==> src/rtl/serial_parity_rx_pkg.sv <==
// Shared state encoding, parity-mode and frame-length definitions for both ends
// of the parity-protected serial link.
package serial_parity_rx_pkg;

  typedef enum logic [1:0] {
    IDLE   = 2'd0,
    DATA   = 2'd1,
    PARITY = 2'd2,
    STOP   = 2'd3
  } rx_state_t;

  localparam bit PAR_EVEN = 1'b0;
  localparam bit PAR_ODD  = 1'b1;

  localparam int DATA_W_MIN = 1;
  localparam int DATA_W_MAX = 16;

  typedef struct packed {
    logic parity_err;
    logic frame_err;
  } rx_status_t;

  // Line bits per frame: start + data + parity + stop.
  function automatic int frame_bits(input int data_w);
    return data_w + 3;
  endfunction

endpackage

==> src/rtl/serial_parity_rx_parity_acc.sv <==
// Running XOR accumulator with clear and enable; clear wins over enable.
// Result is available the cycle after the enabling edge; no backpressure.
module parity_acc (
  input  logic clk,
  input  logic rst_n,
  input  logic clr,
  input  logic en,
  input  logic sample,
  output logic acc
);

  always_ff @(posedge clk) begin
    if (!rst_n) begin
      acc <= 1'b0;
    end else if (clr) begin
      acc <= 1'b0;
    end else if (en) begin
      acc <= acc ^ sample;
    end
  end

endmodule

==> src/rtl/serial_parity_rx.sv <==
// Start/data/parity/stop deserialiser with parity and stop-bit checks; result
// registered one cycle after the stop-bit sample, no backpressure (line-paced).
module serial_parity_rx
  import serial_parity_rx_pkg::*;
#(
  parameter int DATA_W     = 8,
  parameter int PARITY_ODD = 0
) (
  input  logic              clk,
  input  logic              rst_n,
  input  logic              bit_en,
  input  logic              rx_in,
  output logic [DATA_W-1:0] data_out,
  output logic              data_valid,
  output logic              parity_err,
  output logic              frame_err,
  output logic              busy
);

  if (DATA_W < DATA_W_MIN || DATA_W > DATA_W_MAX) begin : g_bad_width
    $error("serial_parity_rx: DATA_W out of range");
  end

  localparam int              CNT_W    = (DATA_W > 1) ? $clog2(DATA_W) : 1;
  localparam logic [CNT_W-1:0] CNT_LAST = CNT_W'(DATA_W - 1);
  localparam logic            PAR_MODE = (PARITY_ODD != 0) ? PAR_ODD : PAR_EVEN;

  rx_state_t         state;
  rx_state_t         state_nxt;
  logic [CNT_W-1:0]  cnt;
  logic [DATA_W-1:0] shift_q;
  logic [DATA_W-1:0] shift_nxt;
  logic              pe_q;
  logic              pe_nxt;
  logic              run_par;
  logic [DATA_W-1:0] data_q;
  rx_status_t        status_q;
  logic              valid_q;

  logic cnt_clr;
  logic cnt_inc;
  logic shift_en;
  logic par_clr;
  logic par_en;
  logic pe_ld;
  logic deliver;

  parity_acc u_parity_acc (
    .clk    (clk),
    .rst_n  (rst_n),
    .clr    (par_clr),
    .en     (par_en),
    .sample (rx_in),
    .acc    (run_par)
  );

  always_comb begin
    state_nxt = state;
    cnt_clr   = 1'b0;
    cnt_inc   = 1'b0;
    shift_en  = 1'b0;
    par_clr   = 1'b0;
    par_en    = 1'b0;
    pe_ld     = 1'b0;
    deliver   = 1'b0;
    if (bit_en) begin
      case (state)
        IDLE: begin
          if (!rx_in) begin
            state_nxt = DATA;
            cnt_clr   = 1'b1;
            par_clr   = 1'b1;
          end
        end
        DATA: begin
          shift_en = 1'b1;
          par_en   = 1'b1;
          cnt_inc  = 1'b1;
          if (cnt == CNT_LAST) begin
            state_nxt = PARITY;
          end
        end
        PARITY: begin
          pe_ld     = 1'b1;
          state_nxt = STOP;
        end
        STOP: begin
          deliver   = 1'b1;
          state_nxt = IDLE;
        end
        default: state_nxt = IDLE;
      endcase
    end
  end

  // LSB arrives first, so new bits enter at the top and walk down to bit 0.
  always_comb begin
    shift_nxt             = shift_q >> 1;
    shift_nxt[DATA_W-1]   = rx_in;
    pe_nxt                = run_par ^ rx_in ^ PAR_MODE;
  end

  always_ff @(posedge clk) begin
    if (!rst_n) begin
      state    <= IDLE;
      cnt      <= '0;
      shift_q  <= '0;
      pe_q     <= 1'b0;
      data_q   <= '0;
      status_q <= '0;
      valid_q  <= 1'b0;
    end else begin
      state   <= state_nxt;
      valid_q <= deliver;
      if (cnt_clr) begin
        cnt <= '0;
      end else if (cnt_inc) begin
        cnt <= cnt + 1'b1;
      end
      if (shift_en) begin
        shift_q <= shift_nxt;
      end
      if (pe_ld) begin
        pe_q <= pe_nxt;
      end
      // Word is delivered regardless of errors; the consumer decides.
      if (deliver) begin
        data_q              <= shift_q;
        status_q.parity_err <= pe_q;
        status_q.frame_err  <= ~rx_in;
      end
    end
  end

  assign data_out   = data_q;
  assign data_valid = valid_q;
  assign parity_err = status_q.parity_err;
  assign frame_err  = status_q.frame_err;
  assign busy       = (state != IDLE);

endmodule

==> config.mk <==
export PLATFORM = asap7
export DESIGN_NAME = serial_parity_rx
export DESIGN_NICKNAME = d
export VERILOG_FILES = /design/src/rtl/serial_parity_rx_pkg.sv /design/src/rtl/serial_parity_rx_parity_acc.sv /design/src/rtl/serial_parity_rx.sv
export SDC_FILE = /design/constraint.sdc
export NUM_CORES = 1
export LEC_CHECK = 0
export ABC_AREA = 1
export BUFFER_PORTS_ARGS = -buffer_cell BUFx2_ASAP7_75t_R
export CAP_MARGIN = 0
export CORE_MARGIN = 2
export CORE_UTILIZATION = 45
export CORNER = TC
export CTS_CLUSTER_SIZE = 40
export DETAILED_ROUTE_END_ITERATION = 10
export PLACE_DENSITY = 0.65
export SYNTH_ARGS = -nofsm -noshare
export SYNTH_HDL_FRONTEND = slang
export SYNTH_HIERARCHICAL = 1
export SYNTH_MINIMUM_KEEP_SIZE = 0
export SYNTH_SLANG_ARGS = --single-unit
==> constraint.sdc <==
# times in ps, capacitances in fF
create_clock -name clk -period 290 [get_ports clk]
set_clock_uncertainty 20 [all_clocks]
set_input_delay 14.5 -clock clk [delete_from_list [all_inputs] [get_ports clk]]
set_output_delay 14.5 -clock clk [all_outputs]
set_load 0.5 [all_outputs]
==> results of run 1 <==
final cells by class:
| class | instances | area [µm²] |
|---|---|---|
| multi-input cells | 83 | 9.86 |
| repair buffers | 30 | 2.25 |
| clock buffers | 3 | 0.219 |
| clock inverters | 1 | 0.0729 |
| flip-flops and latches | 26 | 7.58 |
| well taps | 46 | 1.34 |
| fillers | 223 | 18.1 |
| inverters | 24 | 1.20 |
power groups by stage:
stage	registers (mW)	clock network, mW	logic [mW]
final	0.118	0.0451	0.0441
after global routing	0.118	0.0487	0.0465
after CTS	0.118	0.0463	0.0445
after detailed placement	0.123	0	0.0416
after global placement	0.123	0	0.0412
after floorplan	0.122	0	0.0383
cells by family after synthesis:
logic type      count (synthesis)  share of synthesized area [%]
xor+xnor                        2                           1.64
flops                          26                           38.8
compound gates                 32                           21.9
simple gates                   49                           26.8
buf+inv                        31                           10.8
metal layers:
metal  track usage (%)  part of all wire [%]  wire [µm]
M2                8.01                    41        119
M3                7.10                    50        146
M4                1.30                   5.8         17
M5               0.926                   2.7          8
M6                   0                     0          0
M7                   0                     0          0
Yosys cell counts:
master,count,area share (%)
INVx2,4,1.2
AND2x2,7,3.1
NAND2x1,5,2.2
OAI21x1,4,2.4
XNOR2x2,1,0.82
INVx1,18,4.0
DFFHQNx1,26,39
AO21x1,5,2.2
AO21x2,4,2.1
BUFx3,2,0.89
NOR2x1,9,4.0
NAND2x2,4,3.0
AND2x4,1,0.75
BUFx2,3,1.1
BUFx12f,2,2.7
XOR2x2,1,0.82
INVx5,1,0.52
AOI211x1,13,12
NOR2x2,9,6.7
NOR3x1,2,1.6
INVx3,1,0.37
AOI21x1,6,3.6
AND3x1,12,5.4
state kept, by name, indices dropped and copies added (netlist names):
name,count
frame_err,1
data_out,8
state,2
u_parity_acc/acc,1
parity_err,1
shift_q,8
pe_q,1
cnt,3
data_valid,1
critical path: cells and delay by family, from the launching register on:
kind / cells / cell delay [ps]
flops: 1 / 92
buf+inv: 3 / 65
compound gates: 2 / 23
simple gates: 1 / 36
worst paths after layout:
check | depth (start not counted) | end | startpoint
worst max-delay path | 6 | pe_q | state[1]
worst min-delay path | 5 | frame_err | rx_in
worst max register to register | 6 | pe_q | state[1]
worst min register to register | 1 | data_out[1] | data_out[1]
repair_timing:
| action | CTS | global route |
|---|---|---|
| resized for setup | 0 | 0 |
| hold endpoints to repair | 7 | 0 |
| hold buffers | 11 | 0 |
==> impl_metrics.py, run 1 <==
metrics = {
    "critical_path": {
        "cp_cell_sequence": "INVx2 > AND3x1 > OAI21x1 > BUFx2 > AOI21x1 > BUFx2",
        "critical_path_class": "reg -> reg",
        "path_max_fanout": 5,
        "worstPathArrival_ps": 268,
        "startpoint_type": "register",
        "cp_slowest_stage_delay_ps": 92,
        "r2r_setup_slack_ps": 47,
        "timing.critical_path.slowest_stage_cell": "DFFHQNx1",
        "required_ps": 315,
        "end_kind": "register",
        "path_common_cell": "BUFx2",
    },
    "power": {
        "cellInternalPower_mw": 0.144,
        "clkPwrFrac_pct": 21.8,
        "p_comb_share_pct": 21.3,
        "total_leakage_power_nw": 18.4,
        "power_density_nw_per_um2": 9190,
        "swShare_pct": 30.3,
        "ir_worst_vdd_v": 0.00300,
        "switchingPower_mw": 0.0626,
        "pwr-share-seq_pct": 56.9,
        "total_power_mw": 0.207,
    },
    "synthesis": {
        "synth.distinct_cells": 23,
        "avgSynthCellArea_um2": 0.140,
        "synthesis.area_um2": 19.6,
        "syn_inst": 140,
        "syn_nets": 144,
        "synth-seq-cells": 26,
        "yosysWarnings": 33,
        "yosysSeqAreaShare_pct": 38.8,
    },
    "status": {
        "status": "complete, no violations",
    },
    "clocking": {
        "insertion_delay_ps": 51,
        "cts_buffers": 3,
        "postCtsSetupBuffers": 0,
        "tritoncts": "done",
        "clockBufferDepth": 2,
        "clk_transition_reported_paths_ps": 45,
        "cts_root_buf": "BUFx2",
        "clock-sinks": 26,
        "h-tree-depth": 1,
    },
    "final_layout": {
        "finalNonFillerCells": 213,
        "final_cell_mix": "BUFx2 (29), DFFHQNx1 (26), INVx1 (18)",
        "fin_util_pct": 55.5,
        "insertedDiodeCount": 0,
        "final_common_cell": "BUFx2",
        "stdcell_area_um2": 22.5,
        "layout-drive-gt1-share_pct": 40.1,
        "final_net_count": 172,
        "syn_to_final_growth_pct": 15.1,
    },
    "detailed_routing": {
        "wire_per_inst_um": 1.37,
        "drtAntennaViolNets": 0,
        "drt_iter0_drc": 29,
        "vias": 1165,
        "wirelength_um": 291,
        "via_per_inst": 5.47,
        "drc": 0,
        "dr.pass1.iters": 2,
    },
    "global_route": {
        "grt_max_degree": 19,
        "grt_pass1_vias": 1143,
        "grt_first_pass_wirelength_um": 534,
        "grt-ovfl-total": 0,
        "grt_usage_pct": 3.59,
    },
    "timing": {
        "rsz0062_at_grt": "no",
        "relSlewSlack_pct": 59.9,
        "worstMarginPinSlew_ps": 128,
        "setup_tns_ps": 0,
        "setup_ws_ps": 46.8,
        "fin_crit_ps": 243,
        "whs_ps": 12.5,
        "fmax_ghz": 4.11,
        "maxSlewViolCount": 0,
        "hold_violations": 0,
        "finalCritPeriodShare_pct": 83.9,
        "finalSetupViolCount": 0,
    },
    "die": {
        "die_area_um2": 112,
        "dieHeight_um": 10.6,
        "rows": 23,
        "start_util_pct": 48.2,
        "io_pins": 16,
        "die_w_um": 10.6,
        "core_area_um2": 40.6,
    },
    "placed_design": {
        "gp_congestion": 0.490,
        "dp_cells": 198,
        "hpwl_um": 222,
        "placed_area_um2": 21.4,
        "io_buffers": 15,
        "dp_slack_ps": 50.1,
    },
    "hold_path": {
        "hold_path.class": "in -> reg",
    },
    "flow_run": {
        "cap_viol_max_count": 0,
    },
}
Power figures use the tool's default switching activity.
==> run 2: changes to the inputs <==
- PLACE_DENSITY: 0.65 -> 0.68
- clock period: 290 -> 210 ps (I/O delays scaled with it)
==> impl_metrics.py, run 2 (synthesized netlist as in run 1, its figures left out) <==
metrics = {
    "global_route": {
        "grt_usage_pct": 3.62,
        "grt_pass1_vias": 1186,
        "grt-ovfl-total": 0,
        "grt_max_degree": 19,
        "grt_first_pass_wirelength_um": 544,
    },
    "clocking": {
        "tritoncts": "done",
        "cts_root_buf": "BUFx2",
        "clk_transition_reported_paths_ps": 47,
        "cts_buffers": 3,
        "clockBufferDepth": 2,
        "clock-sinks": 26,
        "h-tree-depth": 1,
        "insertion_delay_ps": 51,
    },
    "detailed_routing": {
        "drt_iter0_drc": 20,
        "wl_m3_um": 150,
        "dr.pass1.iters": 2,
        "drc": 0,
        "vias": 1196,
        "wl_m2_um": 132,
        "via_per_inst": 5.41,
        "drtAntennaViolNets": 0,
        "wl_m4_um": 22,
        "wire_per_inst_um": 1.41,
        "wirelength_um": 311,
    },
    "final_layout": {
        "fin_util_pct": 58.5,
        "final_net_count": 180,
        "syn_to_final_growth_pct": 21.5,
        "layout-drive-gt1-share_pct": 44.0,
        "n_fill_cell": 230,
        "finalNonFillerCells": 221,
        "final_cell_mix": "BUFx2 (25), DFFHQNx1 (25), INVx1 (18)",
        "insertedDiodeCount": 0,
    },
    "status": {
        "status": "complete, but fails checks",
        "violations": "setup timing",
    },
    "placed_design": {
        "io_buffers": 15,
        "gp_congestion": 0.476,
        "dp_cells": 206,
        "dp_slack_ps": -10.4,
        "hpwl_um": 225,
    },
    "flow_run": {
        "cap_viol_max_count": 0,
    },
    "timing": {
        "worstMarginPinSlew_ps": 54.0,
        "finalSetupViolCount": 14,
        "fmax_ghz": 4.52,
        "rsz0062_at_grt": "yes",
        "maxSlewViolCount": 0,
        "finalCritPeriodShare_pct": 105,
        "setup_ws_ps": -11.3,
        "fin_crit_ps": 221,
        "hold_violations": 0,
        "relSlewSlack_pct": 83.1,
    },
    "critical_path": {
        "startpoint_type": "register",
        "crit_buf_inv": 3,
        "path_delay_family": "flip-flops",
        "timing.critical_path.slowest_stage_cell": "DFFHQNx1",
        "end_kind": "register",
        "path_max_fanout": 8,
        "r2r_cells": 7,
        "cp_slowest_stage_delay_ps": 62,
        "worstPathArrival_ps": 239,
        "reg2reg_to": "shift_q[4]",
        "r2r-start": "state[0]",
        "cp_cell_sequence": "BUFx6f > INVx5 > NAND2x2 > NOR2x2 > BUFx6f > NOR2x2 > AOI211x1",
        "r2r_setup_slack_ps": -11,
        "critical_path_class": "reg -> reg",
        "required_ps": 228,
    },
    "die": {
        "io_pins": 16,
        "start_util_pct": 48.2,
        "dieHeight_um": 10.6,
        "rows": 23,
        "die_w_um": 10.6,
        "core_area_um2": 40.6,
        "die_area_um2": 112,
    },
    "power": {
        "total_leakage_power_nw": 20.6,
        "ir_worst_vdd_v": 0.00463,
        "power_density_nw_per_um2": 12600,
        "total_power_mw": 0.300,
    },
    "hold_path": {
        "hold_end": "state[1]",
        "min_from": "rx_in",
        "holdPathStages": 6,
        "hold_path.class": "in -> reg",
    },
}
[run 2: metal layers]
layer / global-route usage, % / vias up / part of all wire, %
M4: 1.37 / 9 / 7.1
M5: 0.777 / 0 / 1.9
M3: 7.29 / 42 / 48
M2: 8.03 / 627 / 42
M6: 0 / 0 / 0
M1: - / 518 / -
M7: 0 / - / 0
[run 2: worst max-delay path by stage]
stage               startpoint               end  cells past startpoint
floorplan             state[1]  u_parity_acc/acc                      6
global placement      state[1]            cnt[2]                      5
detailed placement    state[1]            cnt[2]                      5
CTS                   state[0]        shift_q[4]                      7
global route          state[0]        shift_q[4]                      7
finish                state[0]        shift_q[4]                      7
[run 2: worst register-to-register path: cells and delay by family (launching register included)]
| kind | cells | stage delay, ps |
|---|---|---|
| AO/OA/AOI/OAI | 1 | 15 |
| AND/OR/NAND/NOR | 3 | 48 |
| flip-flops | 1 | 62 |
| buffers and inverters | 3 | 63 |
[run 2: repair_timing]
action / CTS / global route
endpoints found under the setup margin: 14 / 22
setup buffers: 2 / 0
hold buffers: 8 / 0
pin swaps: 7 / 7
cloned: 1 / 0
gates resized for setup: 4 / 4
endpoints found under the hold margin: 22 / 0
[run 2: layout make-up]
class	count	area [µm²]	area share, %
multi-input combinational	84	10.1	42.4
clock buffer	3	0.219	0.921
sequential	26	7.60	32.0
inverter	24	1.20	5.03
tap	46	1.34	5.65
timing repair buffer	37	3.27	13.8
clock inverter	1	0.0729	0.307
[run 2: report_power, final]
| part | internal [mW] | switching [mW] | leakage, nW |
|---|---|---|---|
| Clock | 0.0170 | 0.0479 | 0.281 |
| Combinational | 0.0347 | 0.0378 | 14.6 |
| Sequential | 0.156 | 0.00629 | 5.80 |
| Total | 0.208 | 0.0920 | 20.6 |
[run 2: through the flow]
stage               instance area, µm²  setup TNS (ps)  hold slack, ps
finish                            23.8            -117            1.26
global route                      23.8            -202            2.69
CTS                               23.6            -108           0.844
detailed placement                22.2           -57.3            17.0
global placement                  22.2           -25.5            17.2
floorplan                         19.6           -56.1           -11.8
==> run 3: changes to the inputs <==
- RECOVER_POWER: unset -> 100
- SYNTH_HIERARCHICAL: 1 -> unset
- SYNTH_MINIMUM_KEEP_SIZE: 0 -> unset
==> impl_metrics.py, run 3 <==
metrics = {
    "synthesis": {
        "synth_comb_area_leader": "simple AND/OR/NAND/NOR gates",
        "synth_xor_xnor_area_share_pct": 1.69,
        "synth_compound_area_share_pct": 22.9,
        "synth_simple_gate_area_share_pct": 25.3,
        "synth-main-ff-cell": "DFFHQNx1",
        "synth_fa_ha_area_share_pct": 0,
        "async_flop_share_pct": 0,
        "syn_inst": 134,
        "yosysWarnings": 1,
        "yosysTopAreaCell": "DFFHQNx1",
        "synth-seq-cells": 26,
        "synth.distinct_cells": 24,
        "avgSynthCellArea_um2": 0.141,
        "syn_nets": 138,
        "synth.most_common_cell": "DFFHQNx1",
        "yosysSeqAreaShare_pct": 40.1,
        "netlist_top_cells_count": "DFFHQNx1 (26), INVx1 (17), AND3x1 (12), AOI211x1 (12), NOR2x2 (8)",
        "yosys-top-cells-area": "DFFHQNx1 (40%), AOI211x1 (11%), NOR2x2 (6.2%)",
        "synthesis.area_um2": 18.9,
        "synth_top_area_share_pct": 40.1,
    },
    "die": {
        "io_pins": 16,
        "dieHeight_um": 10.5,
        "start_util_pct": 47.4,
        "rows": 23,
        "die_w_um": 10.5,
        "die_area_um2": 110,
        "core_area_um2": 39.9,
    },
    "global_route": {
        "grt_max_degree": 16,
        "grt_first_pass_wirelength_um": 524,
        "grt_usage_pct": 3.57,
        "grt_pass1_vias": 1102,
        "grt-ovfl-total": 0,
    },
    "flow_run": {
        "cap_viol_max_count": 0,
    },
    "status": {
        "status": "complete, but fails checks",
        "violations": "hold timing, setup timing",
    },
    "detailed_routing": {
        "vias": 1182,
        "wirelength_um": 315,
        "wl_m2_um": 138,
        "drtAntennaViolNets": 0,
        "via_per_inst": 5.47,
        "wire_per_inst_um": 1.46,
        "wl_m3_um": 154,
        "drt_iter0_drc": 16,
        "wl_m4_um": 17,
        "dr.pass1.iters": 2,
        "drc": 0,
    },
    "critical_path": {
        "required_ps": 227,
        "end_kind": "register",
        "crit_buf_inv": 3,
        "worstPathArrival_ps": 236,
        "cp_slowest_stage_delay_ps": 63,
        "timing.critical_path.slowest_stage_cell": "DFFHQNx1",
        "critical_path_class": "reg -> reg",
        "startpoint_type": "register",
        "path_max_fanout": 8,
        "cp_cell_sequence": "BUFx6f > INVx5 > NAND2x2 > NOR2x2 > BUFx6f > NOR2x2 > AOI211x1",
        "path_delay_family": "flip-flops",
    },
    "timing": {
        "worstMarginPinSlew_ps": 87.1,
        "relSlewSlack_pct": 72.8,
        "fmax_ghz": 4.56,
        "fin_crit_ps": 219,
        "finalCritPeriodShare_pct": 104,
        "maxSlewViolCount": 0,
        "finalSetupViolCount": 11,
        "rsz0062_at_grt": "yes",
        "setup_ws_ps": -9.36,
        "whs_ps": -0.233,
        "hold_violations": 1,
    },
    "placed_design": {
        "io_buffers": 15,
        "dp_slack_ps": -2.64,
        "hpwl_um": 242,
        "gp_congestion": 0.491,
        "placed_area_um2": 21.9,
    },
    "final_layout": {
        "stdcell_area_um2": 23.4,
        "final_common_cell": "DFFHQNx1",
        "layout-drive-gt1-share_pct": 46.5,
        "insertedDiodeCount": 0,
        "syn_to_final_growth_pct": 23.5,
        "final_net_count": 175,
        "final_cell_mix": "DFFHQNx1 (25), BUFx2 (24), INVx1 (17)",
    },
    "power": {
        "power_density_nw_per_um2": 12800,
        "total_leakage_power_nw": 20.6,
        "ir_worst_vdd_v": 0.00441,
    },
    "clocking": {
        "cts_root_buf": "BUFx2",
        "h-tree-depth": 1,
        "insertion_delay_ps": 51,
        "cts_buffers": 3,
        "clockBufferDepth": 2,
        "tritoncts": "done",
        "clk_transition_reported_paths_ps": 48,
        "clock-sinks": 26,
    },
    "hold_path": {
        "hold_path.class": "in -> reg",
    },
}
[run 3: cell count changes after synthesis, sizes merged]
cell / before / now
NOR2: 18 / 15
OA21: 0 / 1
OAI21: 4 / 3
NOR3: 2 / 3
AOI221: 0 / 1
XOR2: 1 / 2
AND2: 8 / 7
AOI211: 13 / 12
INV: 24 / 22
XNOR2: 1 / 0
NAND2: 9 / 8
[run 3: cell families (layout without fill, tap and decap cells)]
family	Yosys count	count (layout)
AND/OR/NAND/NOR	45	45
AO/OA/AOI/OAI	32	32
flip-flops	26	26
XOR/XNOR	2	2
buffers and inverters	29	65
[run 3: stage by stage]
step	std cells	setup TNS, ps	total power [mW]	hold WS [ps]	utilization, %
2_1_floorplan	134	-43.9	0.221	-11.8	-
5_1_grt	216	-171	0.307	2.13	58.6
6_report	216	-61.2	0.299	-0.233	58.6
3_3_place_gp	200	-0.542	0.233	14.7	54.8
4_1_cts	213	-39.1	0.296	1.29	57.4
3_5_place_dp	200	-12.5	0.234	15.0	54.8
[run 3: cell type report]
class                           instances  area [µm²]
Clock inverter                          1      0.0729
Tap cell                               46        1.34
Clock buffer                            3       0.219
Inverter                               22        1.09
Fill cell                             216        16.5
Multi-Input combinational cell         79        9.68
Sequential cell                        26        7.60
Timing Repair Buffer                   39        3.37
[run 3: timing repair]
| action | CTS | global route |
|---|---|---|
| gates resized for setup | 2 | 4 |
| endpoints found under the hold margin | 12 | 0 |
| setup buffers | 2 | 3 |
| pin swaps | 6 | 4 |
| endpoints found under the setup margin | 24 | 24 |
| hold buffers | 7 | 0 |
[run 3: tightest hold or removal path, delay by kind of cell]
family                 cells  cell delay, ps
AOI/OAI and AO/OA          1              11
buffers and inverters      2              39
and+or+nand+nor            2              31
[run 3: report_power, final]
part / switching, mW / internal (mW) / leakage (nW) / total, mW
combinational: 0.0383 / 0.0348 / 14.6 / 0.0731
clock: 0.0470 / 0.0170 / 0.281 / 0.0640
sequential: 0.00552 / 0.156 / 5.80 / 0.162
[run 3: routing by layer]
metal  up-vias  GRT usage [%]  share of wire [%]
M4          11           1.20                5.4
M6           0              0                  0
M7           -              0                  0
M5           0          0.825                1.6
M3          47           6.97                 49
M1         505              -                  -
M2         619           8.26                 44
[run 3: path summary, 6_finish.rpt]
kind	startpoint	slack, ps	to	cells after the start
setup reg to reg	state[0]	-9	shift_q[4]	7
setup / recovery	state[0]	-9	shift_q[4]	7
hold reg to reg	data_out[0]	40	data_out[0]	1
hold / removal	bit_en	-0.2	shift_q[3]	5
